### src/rtl/tp_pkg.sv
// rtl/tp_pkg.sv - shared constants, state encoding and byte-swap helper for the test-port capture block
package tp_pkg;

    localparam logic [29:0] TEST_PORT    = 30'h3FF;
    localparam logic [31:0] BEGIN_SYMBOL = 32'h00000168;
    localparam logic [31:0] END_SYMBOL   = 32'hFFFFFD5D;

    localparam int INDEX_W = 10;
    localparam int ENTRY_W = 32 + INDEX_W;

    typedef enum logic [1:0] {
        ST_IDLE  = 2'b00,
        ST_ARMED = 2'b01,
        ST_DONE  = 2'b10
    } state_e;

    // D-side bus is little-endian; symbols and captured words are compared big-endian.
    function automatic logic [31:0] bswap32(input logic [31:0] w);
        return {w[7:0], w[15:8], w[23:16], w[31:24]};
    endfunction

endpackage

### src/rtl/tp_write_capture_if.sv
// rtl/tp_write_capture_if.sv - D-side write snoop, captured-word stream and status bundle
interface tp_write_capture_if;

    logic [29:0] addr;
    logic [31:0] data;
    logic        wen;
    logic        out_valid;
    logic        out_ready;
    logic [31:0] out_data;
    logic [9:0]  out_index;
    logic        armed;
    logic        done;
    logic [15:0] duration;
    logic        overflow;
    logic [7:0]  drop_count;

    modport master (
        output addr, data, wen, out_ready,
        input  out_valid, out_data, out_index, armed, done, duration, overflow, drop_count
    );

    modport slave (
        input  addr, data, wen, out_ready,
        output out_valid, out_data, out_index, armed, done, duration, overflow, drop_count
    );

endinterface

### src/rtl/tp_fifo.sv
// rtl/tp_fifo.sv - first-word-fall-through capture buffer; accepts a push into a full buffer when a pop happens the same cycle
module tp_fifo #(
    parameter int DEPTH = 8,
    parameter int WIDTH = 42
) (
    input  logic             clk,
    input  logic             rst,
    input  logic             push_i,
    input  logic [WIDTH-1:0] push_data_i,
    input  logic             pop_i,
    output logic [WIDTH-1:0] pop_data_o,
    output logic             valid_o,
    output logic             full_o
);

    localparam int AW = $clog2(DEPTH);
    localparam logic [AW:0] FULL_CNT = (AW + 1)'(DEPTH);

    logic [WIDTH-1:0] mem_q [DEPTH];
    logic [AW-1:0]    wr_ptr_q;
    logic [AW-1:0]    rd_ptr_q;
    logic [AW:0]      count_q;
    logic             do_push;
    logic             do_pop;

    assign valid_o    = (count_q != '0);
    assign full_o     = (count_q == FULL_CNT);
    assign do_pop     = pop_i && valid_o;
    assign do_push    = push_i && (!full_o || do_pop);
    // Head is masked when empty so the stream reads zero after reset.
    assign pop_data_o = valid_o ? mem_q[rd_ptr_q] : '0;

    always_ff @(posedge clk) begin
        if (do_push) begin
            mem_q[wr_ptr_q] <= push_data_i;
        end
    end

    always_ff @(posedge clk) begin
        if (rst) begin
            wr_ptr_q <= '0;
            rd_ptr_q <= '0;
            count_q  <= '0;
        end else begin
            if (do_push) begin
                wr_ptr_q <= wr_ptr_q + 1'b1;
            end
            if (do_pop) begin
                rd_ptr_q <= rd_ptr_q + 1'b1;
            end
            case ({do_push, do_pop})
                2'b10:   count_q <= count_q + 1'b1;
                2'b01:   count_q <= count_q - 1'b1;
                default: count_q <= count_q;
            endcase
        end
    end

endmodule

### src/rtl/tp_write_capture.sv
// rtl/tp_write_capture.sv - snoops D-side writes to the test port and streams the words framed by begin/end symbols
module tp_write_capture #(
    parameter logic [29:0] TEST_PORT    = tp_pkg::TEST_PORT,
    parameter logic [31:0] BEGIN_SYMBOL = tp_pkg::BEGIN_SYMBOL,
    parameter logic [31:0] END_SYMBOL   = tp_pkg::END_SYMBOL,
    parameter int          FIFO_DEPTH   = 8
) (
    input  logic clk,
    input  logic rst,
    tp_write_capture_if.slave bus
);

    import tp_pkg::*;

    state_e              state_q;
    logic                armed_q;
    logic                done_q;
    logic                wen_q;
    logic [INDEX_W-1:0]  index_q,    index_d;
    logic [15:0]         duration_q, duration_d;
    logic                overflow_q, overflow_d;
    logic [7:0]          drop_q,     drop_d;

    logic [31:0]         swapped;
    logic                event_w;
    logic                push_req;
    logic                pop;
    logic                drop;
    logic                fifo_valid;
    logic                fifo_full;
    logic [ENTRY_W-1:0]  fifo_dout;

    assign swapped  = bswap32(bus.data);
    // Edge-detect on wen so a stalled store held for many cycles counts once.
    assign event_w  = bus.wen && !wen_q && (bus.addr == TEST_PORT);
    assign push_req = event_w && (state_q == ST_ARMED);
    assign pop      = fifo_valid && bus.out_ready;
    assign drop     = push_req && fifo_full && !pop;

    tp_fifo #(
        .DEPTH (FIFO_DEPTH),
        .WIDTH (ENTRY_W)
    ) u_fifo (
        .clk         (clk),
        .rst         (rst),
        .push_i      (push_req),
        .push_data_i ({swapped, index_q}),
        .pop_i       (bus.out_ready),
        .pop_data_o  (fifo_dout),
        .valid_o     (fifo_valid),
        .full_o      (fifo_full)
    );

    always_ff @(posedge clk) begin
        if (rst) begin
            state_q <= ST_IDLE;
            armed_q <= 1'b0;
            done_q  <= 1'b0;
        end else begin
            case (state_q)
                ST_IDLE: begin
                    if (event_w && swapped == BEGIN_SYMBOL) begin
                        state_q <= ST_ARMED;
                        armed_q <= 1'b1;
                    end
                end
                ST_ARMED: begin
                    // Terminates even when the end word itself is dropped.
                    if (push_req && swapped == END_SYMBOL) begin
                        state_q <= ST_DONE;
                        armed_q <= 1'b0;
                        done_q  <= 1'b1;
                    end
                end
                default: begin
                    state_q <= state_q;
                end
            endcase
        end
    end

    always_comb begin
        index_d    = index_q;
        duration_d = duration_q;
        overflow_d = overflow_q;
        drop_d     = drop_q;
        if (push_req) begin
            index_d = index_q + 1'b1;
        end
        if (state_q == ST_ARMED && duration_q != 16'hFFFF) begin
            duration_d = duration_q + 1'b1;
        end
        if (drop) begin
            overflow_d = 1'b1;
            if (drop_q != 8'hFF) begin
                drop_d = drop_q + 1'b1;
            end
        end
    end

    always_ff @(posedge clk) begin
        if (rst) begin
            wen_q      <= 1'b0;
            index_q    <= '0;
            duration_q <= '0;
            overflow_q <= 1'b0;
            drop_q     <= '0;
        end else begin
            wen_q      <= bus.wen;
            index_q    <= index_d;
            duration_q <= duration_d;
            overflow_q <= overflow_d;
            drop_q     <= drop_d;
        end
    end

    assign bus.out_valid  = fifo_valid;
    assign bus.out_data   = fifo_dout[ENTRY_W-1:INDEX_W];
    assign bus.out_index  = fifo_dout[INDEX_W-1:0];
    assign bus.armed      = armed_q;
    assign bus.done       = done_q;
    assign bus.duration   = duration_q;
    assign bus.overflow   = overflow_q;
    assign bus.drop_count = drop_q;

endmodule

### src/flat_wrapper.sv
// flat-port wrapper written by rule: the top's interface ports become plain ports
module tp_write_capture_flat import tp_pkg::*;
#(
    parameter logic [29:0] TEST_PORT    = tp_pkg::TEST_PORT,
    parameter logic [31:0] BEGIN_SYMBOL = tp_pkg::BEGIN_SYMBOL,
    parameter logic [31:0] END_SYMBOL   = tp_pkg::END_SYMBOL,
    parameter int          FIFO_DEPTH   = 8
)
  (clk, rst, bus_addr, bus_data, bus_wen, bus_out_ready, bus_out_valid, bus_out_data, bus_out_index, bus_armed, bus_done, bus_duration, bus_overflow, bus_drop_count);
  tp_write_capture_if bus_i ();
  input  logic clk;
  input  logic rst;
  input wire logic [$bits(bus_i.addr)-1:0] bus_addr;
  input wire logic [$bits(bus_i.data)-1:0] bus_data;
  input wire logic [$bits(bus_i.wen)-1:0] bus_wen;
  input wire logic [$bits(bus_i.out_ready)-1:0] bus_out_ready;
  output wire logic [$bits(bus_i.out_valid)-1:0] bus_out_valid;
  output wire logic [$bits(bus_i.out_data)-1:0] bus_out_data;
  output wire logic [$bits(bus_i.out_index)-1:0] bus_out_index;
  output wire logic [$bits(bus_i.armed)-1:0] bus_armed;
  output wire logic [$bits(bus_i.done)-1:0] bus_done;
  output wire logic [$bits(bus_i.duration)-1:0] bus_duration;
  output wire logic [$bits(bus_i.overflow)-1:0] bus_overflow;
  output wire logic [$bits(bus_i.drop_count)-1:0] bus_drop_count;
  assign bus_i.addr = bus_addr;
  assign bus_i.data = bus_data;
  assign bus_i.wen = bus_wen;
  assign bus_i.out_ready = bus_out_ready;
  assign bus_out_valid = bus_i.out_valid;
  assign bus_out_data = bus_i.out_data;
  assign bus_out_index = bus_i.out_index;
  assign bus_armed = bus_i.armed;
  assign bus_done = bus_i.done;
  assign bus_duration = bus_i.duration;
  assign bus_overflow = bus_i.overflow;
  assign bus_drop_count = bus_i.drop_count;
  tp_write_capture #(.TEST_PORT(TEST_PORT), .BEGIN_SYMBOL(BEGIN_SYMBOL), .END_SYMBOL(END_SYMBOL), .FIFO_DEPTH(FIFO_DEPTH)) u_core (.clk(clk), .rst(rst), .bus(bus_i));
endmodule
### config.mk
export PLATFORM = ihp-sg13g2
export DESIGN_NAME = tp_write_capture_flat
export DESIGN_NICKNAME = d
export VERILOG_FILES = /design/src/rtl/tp_pkg.sv /design/src/rtl/tp_write_capture_if.sv /design/src/rtl/tp_fifo.sv /design/src/rtl/tp_write_capture.sv /design/src/flat_wrapper.sv
export SDC_FILE = /design/constraint.sdc
export NUM_CORES = 1
export LEC_CHECK = 0
export BUFFER_PORTS_ARGS = -buffer_cell sg13g2_buf_2
export CAP_MARGIN = 20
export CORE_ASPECT_RATIO = 2
export CORE_MARGIN = 20
export CORE_UTILIZATION = 39
export CTS_CLUSTER_DIAMETER = 100
export DETAILED_ROUTE_END_ITERATION = 10
export PLACE_DENSITY_LB_ADDON = 0.05
export SYNTH_ARGS = -nofsm -noshare
export SYNTH_HDL_FRONTEND = slang
export SYNTH_SLANG_ARGS = --single-unit
### constraint.sdc
create_clock -name clk -period 3.8 [get_ports clk]
set_input_delay 0.38 -clock clk [delete_from_list [all_inputs] [get_ports clk]]
set_output_delay 0.38 -clock clk [all_outputs]
set_load 0.05 [all_outputs]
==> flow_summary.toml, run 1 <==
[synth]
ys_seq_area_share_pct = 56.33
yosysTopAreaCell = "dfrbpq_1"
syn_avg_cell_area_um2 = 25.31
ys_seq_elements = 388
synth_top_cell_area_share_pct = 56.33
yosys_warnings = 1
yosysUniqueCellTypes = 32
syn_inst = 1333
synth_area_leaders = "dfrbpq_1, mux2_1, mux4_1"
netlist_area_um2 = 33740

[min_path]
hold_class = "input pin to flop"

[placement]
globalplace.congestion = 0.5294
port-buffer-count = 135
place_ws_ps = 1177
dp_hpwl_um = 50240
dp_cells = 1858

[setup_path]
setup.worst_path.end_class = "output pin"
cpPeakStageDelay_ps = 440
cp_common_cell = "buf_2"
cp_slowest_cell = "buf_1"
crit_chain = "buf_2 -> buf_1 -> mux4_1 -> nand2b_1 -> a21oi_1 -> buf_2"
cp_max_fo = 8
cp.arrival_ps = 2080
required_ps = 3420
critical_path.startpoint_type = "flop"
critPathKind = "flop to output pin"

[clock_tree]
clk_pin_slew_ps = 30
post-cts-setup-buffer-count = 0
tritoncts = "built"
clk_latency_ps = 290
numCtsBuffers = 58
clkSinkCount = 388
cts.path.max_buffers = 3
cts.repair.resized = 0
root_buffer = "buf_16"
hold_buffers = 0
htreeDepth = 3

[routing]
drc_errors = 0
routed_wl_um = 66680
wl_metal3_um = 29360
wl_metal2_um = 36760
vias_per_cell = 5.787
metal4_length_um = 557
drt_pass1_iterations = 4
drt_iter0_drc = 374
final_antenna_net_count = 0
num_vias = 11130
wire_per_inst_um = 34.66

[sta]
slew_headroom_pct = 72.66
maxSlewViolCount = 0
setup_viol = 0
timing.fmax_mhz = 406.4
fin_skew_ps = 6.481
period_minus_slack_ps = 2460
rsz0062_at_grt = "false"
final_hold_viol_count = 0
fin_crit_sh_pct = 64.75
totalNegativeSetupSlack_ps = 0
tightest_slew_ps = 685.6
drv_fanout = 0
worst_slack_ps = 1340

[floorplanning]
die_area_um2 = 113100
die_width_um = 248.0
coreArea_um2 = 85440
taps = 0
die_y_um = 456.0
num_rows = 109
initial_utilization_pct = 39.49
io_pins = 136

[grt]
grt_pass1_vias = 12350
grt_max_degree = 9
antenna_found_initial = 0
grt_util_all_layers_pct = 7.744
grt.overflow.total = 0
grt_pass1_wl_um = 98290

[finish]
n_fill_cell = 4783
drive_above_1_share_pct = 11.38
syn2layout_area_growth_pct = 18.62
nets = 1984
stdcell_count = 1924
diodes = 0
fin_util_pct = 46.85
layout_common_cells = "dfrbpq_1, tiehi, mux2_1"

[job]
cap_violations = 0

[power_and_ir_drop]
peakVddDrop_uv = 3626
p_leak_nw = 3069
cellPowerDensity_nw_per_um2 = 246.1

[status]
outcome = "finished, final reports clean"
## path summary, 6_finish.rpt
kind | from | end | slack [ps] | depth (start not counted)
worst max-delay path | flop | bus_out_data[4] | 1340 | 6
worst min-delay path | bus_wen | u_core.wen_q | 250 | 2
worst max register to register | u_core.wen_q | u_core.u_fifo.mem_q[5][10] | 1580 | 7
worst min register to register | u_core.bus.done | u_core.bus.done | 300 | 2
## cells in the mapped netlist (all sizes together)
master  instances
a22oi           1
mux4           84
and2            8
nand3b          1
dfrbpq        388
or4             1
buf           149
nand3          13
xor2           19
nand2          63
mux2          340
o21ai           3
a21o            2
tiehi           1
nand4          23
and3            6
and4            9
nand2b         44
nor3           10
nor2b          13
a21oi          55
inv            12
nor4           28
xnor2          12
nor2           48
## layout make-up
cell class	count	area [µm²]	share of cell area, %
multi-input cells	783	12810	32.01
flip-flops and latches	388	19010	47.49
inverters	12	65.32	0.1632
clock inverters	1	10.89	0.02720
tie cells	388	2816	7.035
clock buffers	65	2948	7.366
repair buffers	287	2366	5.911
## layer usage
metal	global-route usage (%)	share of wire, %
Metal2	19.55	55
Metal3	12.16	44
Metal4	0	0.84
Metal5	0	0
## cells by family after synthesis
family                    Yosys count  share of synthesized area [%]
AOI/OAI and AO/OA                  61                          1.667
xor gates and xnor gates           31                          1.334
buffers and inverters             161                          5.678
DFF                               388                          56.33
muxes                             424                          27.77
other                               1                        0.02151
and+or+nand+nor                   267                          7.200
## through the flow
stage | power [W] | hold slack [ps] | area (µm²)
floorplan | 0.005966 | 294.7 | 36550
global placement | 0.006133 | 296.6 | 37070
detailed placement | 0.006134 | 293.7 | 37070
CTS | 0.009901 | 198.8 | 40030
global route | 0.01009 | 187.8 | 40030
finish | 0.009849 | 254.9 | 40030
## where the power goes
part           switching, W  internal [W]
sequential        0.0000129       0.00555
clock               0.00128       0.00249
combinational      0.000298      0.000217
## flip-flops by register name, indices dropped and copies added (netlist names), named ones only
register	cells
u_core.bus.done	1
u_core.bus.drop_count	8
u_core.bus.duration	16
u_core.bus.overflow	1
u_core.index_q	10
u_core.state_q	2
u_core.u_fifo.count_q	4
u_core.u_fifo.mem_q	336
u_core.u_fifo.rd_ptr_q	3
u_core.u_fifo.wr_ptr_q	3
u_core.wen_q	1
## worst max-delay path, delay by kind of cell (launching register included)
kind,cells,cell delay (ps)
flops,1,400
compound gates,1,70
simple gates,1,70
buf+inv,3,880
mux,1,380
Note: power is estimated with default switching activity, not from simulation.
==> inputs of run 2 (changes only) <==
==> constraint.sdc (replaced) <==
create_clock -name clk -period 2 [get_ports clk]
set_input_delay 0.2 -clock clk [delete_from_list [all_inputs] [get_ports clk]]
set_output_delay 0.2 -clock clk [all_outputs]
set_load 0.05 [all_outputs]
==> run 2 against run 1 <==
  * Critical path depth is the same
  * Hold slack worse by 190 ps
  * Final cell count up 1.1%
  * Core utilization grew 0.95 points
  * Largest power group unchanged
  * Highest routed layer unchanged
==> flow_summary.toml, run 2 (same netlist as run 1, synthesis figures left out) <==
[floorplanning]
coreArea_um2 = 85440
io_pins = 136
die_area_um2 = 113100
die_width_um = 248.0
taps = 0
num_rows = 109
initial_utilization_pct = 39.49
die_y_um = 456.0

[sta]
maxSlewViolCount = 0
rsz0062_at_grt = "false"
fin_crit_sh_pct = 89.39
final_hold_viol_count = 0
slew_headroom_pct = 83.76
tightest_slew_ps = 407.3
totalNegativeSetupSlack_ps = 0
setup_viol = 0
drv_fanout = 0
timing.fmax_mhz = 559.3
period_minus_slack_ps = 1788
fin_skew_ps = 6.566

[grt]
grt.overflow.total = 0
grt_pass1_wl_um = 98790
grtUsagemetal2_pct = 19.83
grt_util_all_layers_pct = 7.799
grt_pass1_vias = 12540
grt_use_metal3_pct = 12.13
grt_max_degree = 9
grt_busiest_layer = "Metal2"
antenna_found_initial = 0
metal4_usage_pct = 0

[power_and_ir_drop]
peakVddDrop_uv = 5416
p_leak_nw = 3040
cellPowerDensity_nw_per_um2 = 459.4

[setup_path]
cp_max_fo = 8
r2r_end = "u_core.u_fifo.mem_q[4][15]"
ff2ff_setup_slack_ps = 250
critPathTopFamily = "buffers and inverters"
critical_path.startpoint_type = "flop"
critPathKind = "flop to output pin"
worst_r2r_startpoint = "u_core.wen_q"
cp_slowest_cell = "buf_1"
cpPeakStageDelay_ps = 330
setup.worst_path.end_class = "output pin"
crit_chain = "buf_8 -> buf_1 -> mux4_1 -> nand2b_1 -> a21oi_1 -> buf_2"
cp.arrival_ps = 1590
reg2regPathDepth = 9
worstPathBufferInverterCount = 3
required_ps = 1800

[status]
outcome = "finished, final reports clean"

[routing]
routed_wl_um = 66450
drc_errors = 0
final_antenna_net_count = 0
drt_pass1_iterations = 4
num_vias = 11170
vias_per_cell = 5.738
drt_iter0_drc = 435
wire_per_inst_um = 34.15

[finish]
drive_above_1_share_pct = 14.65
fin_util_pct = 47.80
largest_reg_flops = 336
top_register = "u_core.u_fifo.mem_q"
diodes = 0
nets = 2006
syn2layout_area_growth_pct = 21.03
layout_common_cells = "dfrbpq_1, tiehi, mux2_1"
fin_area_um2 = 40840

[clock_tree]
hold_buffers = 0
root_buffer = "buf_16"
clk_pin_slew_ps = 20
cts.path.max_buffers = 3
clk_latency_ps = 290
numCtsBuffers = 58
clkSinkCount = 388
tritoncts = "built"
htreeDepth = 3
post-cts-setup-buffer-count = 0

[min_path]
hold_end = "u_core.wen_q"
hold_class = "input pin to flop"
whs_path_depth = 2
hold_path_startpoint = "bus_wen"

[job]
cap_violations = 0

[placement]
place_area_um2 = 37870
globalplace.congestion = 0.5420
port-buffer-count = 135
dp_hpwl_um = 49810
==> run 2: changes by cell type in the layout (fill, tap and decap cells not counted) <==
cell,previous run,this run
buf_1,139,95
buf_2,147,163
buf_16,65,67
buf_8,1,23
buf_4,0,26
==> run 2: per-layer routing <==
metal	routed length [µm]	share of wire (%)	vias to the layer above
Metal5	0	0	-
Metal4	211	0.32	0
Metal3	28990	44	49
Metal2	37250	56	5102
Metal1	-	-	6016
==> run 2: layout make-up <==
type / instances / area, µm²
fillers: 4756 / 44600
clock buffers: 65 / 2948
repair buffers: 309 / 3179
inverters: 12 / 65.32
tie cells: 388 / 2816
clock inverters: 1 / 10.89
flip-flops and latches: 388 / 19010
multi-input cells: 783 / 12810
==> run 2: power breakdown <==
group          internal (W)  switching, W  total [W]
Sequential           0.0106     0.0000359     0.0106
Clock               0.00472       0.00244    0.00717
Combinational      0.000442      0.000560    0.00100
==> run 2: worst max-delay path by stage <==
stage | slack, ps | depth (start not counted) | end
6_report | 210 | 6 | bus_out_index[1]
5_1_grt | 10 | 6 | bus_out_index[1]
4_1_cts | 120 | 6 | bus_out_data[1]
3_5_place_dp | 60 | 10 | u_core.u_fifo.mem_q[4][15]
3_3_place_gp | 80 | 10 | u_core.u_fifo.mem_q[4][15]
2_1_floorplan | 430 | 10 | u_core.bus.duration[12]
==> run 2: timing repair <==
item	in CTS	in global routing
hold endpoints to repair	0	0
setup endpoints to repair	0	2
resized for setup	0	1
==> run 2: per-stage QoR <==
stage | power (W) | cells | setup slack, ps | hold WS (ps)
3_3_place_gp | 0.01168 | 1880 | 76.51 | 290.8
2_1_floorplan | 0.01134 | 1720 | 434.1 | 290.1
4_1_cts | 0.01885 | 1946 | 115.9 | 17.20
3_5_place_dp | 0.01168 | 1880 | 60.47 | 286.9
6_report | 0.01876 | 1946 | 212.1 | 66.79
5_1_grt | 0.01923 | 1946 | 10.69 | 11.20
==> inputs of run 3 (changes only) <==
--- a/config.mk
+++ b/config.mk
@@ -13,6 +13,7 @@
 export CTS_CLUSTER_DIAMETER = 100
 export DETAILED_ROUTE_END_ITERATION = 10
 export PLACE_DENSITY_LB_ADDON = 0.05
+export REMOVE_ABC_BUFFERS = 1
 export SYNTH_ARGS = -nofsm -noshare
 export SYNTH_HDL_FRONTEND = slang
 export SYNTH_SLANG_ARGS = --single-unit
==> run 3 against run 2 <==
  * Via count is 2.0% higher
  * First-iteration DRC count is 12% higher
  * Combinational power hardly changed
  * Worst setup slack worse by 3.4 ps
  * Die area stayed put
  * Sequential power hardly changed
  * Critical path type unchanged
  * Largest power group unchanged
  * Highest routed layer unchanged
==> flow_summary.toml, run 3 (same netlist as run 1, synthesis figures left out) <==
[placement]
place_area_um2 = 37760
port-buffer-count = 135
place_ws_ps = -82.26
dp_hpwl_um = 52780
globalplace.congestion = 0.5395

[routing]
drt_pass1_iterations = 5
drc_errors = 0
wire_per_inst_um = 35.39
drt_iter0_drc = 488
final_antenna_net_count = 0
vias_per_cell = 5.834
routed_wl_um = 69080
num_vias = 11390

[floorplanning]
die_area_um2 = 113100
die_y_um = 456.0
io_pins = 136
num_rows = 109
die_width_um = 248.0
taps = 0
initial_utilization_pct = 39.49
coreArea_um2 = 85440

[grt]
antenna_found_initial = 0
grt_max_degree = 9
grt_pass1_wl_um = 101500
grt.overflow.total = 0
grt_util_all_layers_pct = 8.085
grt_pass1_vias = 12450

[sta]
tightest_slew_ps = 432.8
maxSlewViolCount = 0
fin_crit_sh_pct = 89.56
fin_skew_ps = 10.61
period_minus_slack_ps = 1791
setup_viol = 0
worst_slack_ps = 208.7
timing.fmax_mhz = 558.3
drv_fanout = 0
rsz0062_at_grt = "false"
slew_headroom_pct = 82.74
final_hold_viol_count = 0

[finish]
nets = 2012
n_fill_cell = 4727
diodes = 0
drive_above_1_share_pct = 15.01
top_register = "u_core.u_fifo.mem_q"
mostFrequentLayoutCell = "tiehi"
layout_common_cells = "tiehi, dfrbpq_1, mux2_1"
syn2layout_area_growth_pct = 20.82
fin_area_um2 = 40770
largest_reg_flops = 336

[clock_tree]
numCtsBuffers = 58
clk_latency_ps = 290
root_buffer = "buf_16"
htreeDepth = 3
cts.path.max_buffers = 3
clkSinkCount = 388
clk_pin_slew_ps = 20
tritoncts = "built"

[status]
outcome = "finished, final reports clean"

[power_and_ir_drop]
cellPowerDensity_nw_per_um2 = 460.5
peakVddDrop_uv = 16200
p_leak_nw = 3047

[setup_path]
critPathKind = "flop to output pin"
setup.worst_path.end_class = "output pin"
critical_path.startpoint_type = "flop"
required_ps = 1800
cp_max_fo = 7
cp.arrival_ps = 1590

[min_path]
hold_class = "input pin to flop"

[job]
cap_violations = 0
run 3: path summary, 6_finish.rpt:
kind                                   end                start  cells after the start  slack (ps)
hold reg to reg        u_core.bus.overflow  u_core.bus.overflow                      2         300
setup / recovery          bus_out_data[24]                 flop                      6         210
setup reg to reg  u_core.bus.drop_count[5]         u_core.wen_q                      8         240
hold / removal                u_core.wen_q              bus_wen                      2          90
run 3: worst max-delay path, cell delays in order, from the launching register on:
cell	delay, ps
dfrbpq_1	300
buf_4	180
buf_1	260
mux4_1	210
nand2b_1	80
a21oi_1	100
buf_2	170
run 3: power breakdown:
| group | total, W | switching (W) | internal, W |
|---|---|---|---|
| sequential | 0.0106 | 0.0000322 | 0.0106 |
| combinational | 0.00103 | 0.000575 | 0.000458 |
| clock | 0.00715 | 0.00243 | 0.00472 |
| total | 0.0188 | 0.00303 | 0.0157 |
run 3: final cells by class:
type | instances | area, µm² | share of cell area [%]
clock buffer | 65 | 2948 | 7.232
clock inverter | 1 | 10.89 | 0.02670
tie | 388 | 2816 | 6.907
timing repair buffer | 315 | 3077 | 7.548
multi-input combinational | 783 | 12840 | 31.50
sequential | 388 | 19010 | 46.63
inverter | 12 | 65.32 | 0.1602
run 3: routing by layer:
| metal | wire, µm | part of all wire [%] | track usage [%] |
|---|---|---|---|
| Metal3 | 27530 | 40 | 11.57 |
| Metal2 | 41120 | 60 | 21.83 |
| Metal4 | 421 | 0.61 | 0 |
| Metal5 | 0 | 0 | 0 |
run 3: what timing repair did:
item / in CTS / in global routing
setup buffers: 0 / 0
gates resized for setup: 0 / 7
hold buffers: 0 / 0
endpoints found under the setup margin: 0 / 33
run 3: per-stage QoR:
| step | std cells | setup TNS [ps] | total power [W] | util, % | hold slack [ps] |
|---|---|---|---|---|---|
| global placement | 1886 | -977.0 | 0.01172 | 44.20 | 293.5 |
| detailed placement | 1886 | -2064 | 0.01172 | 44.20 | 301.2 |
| finish | 1952 | 0 | 0.01877 | 47.72 | 93.50 |
| CTS | 1952 | 0 | 0.01886 | 47.67 | 32.61 |
| global route | 1952 | 0 | 0.01924 | 47.72 | 10.30 |
| floorplan | 1571 | -485680 | 0.01174 | - | 252.7 |
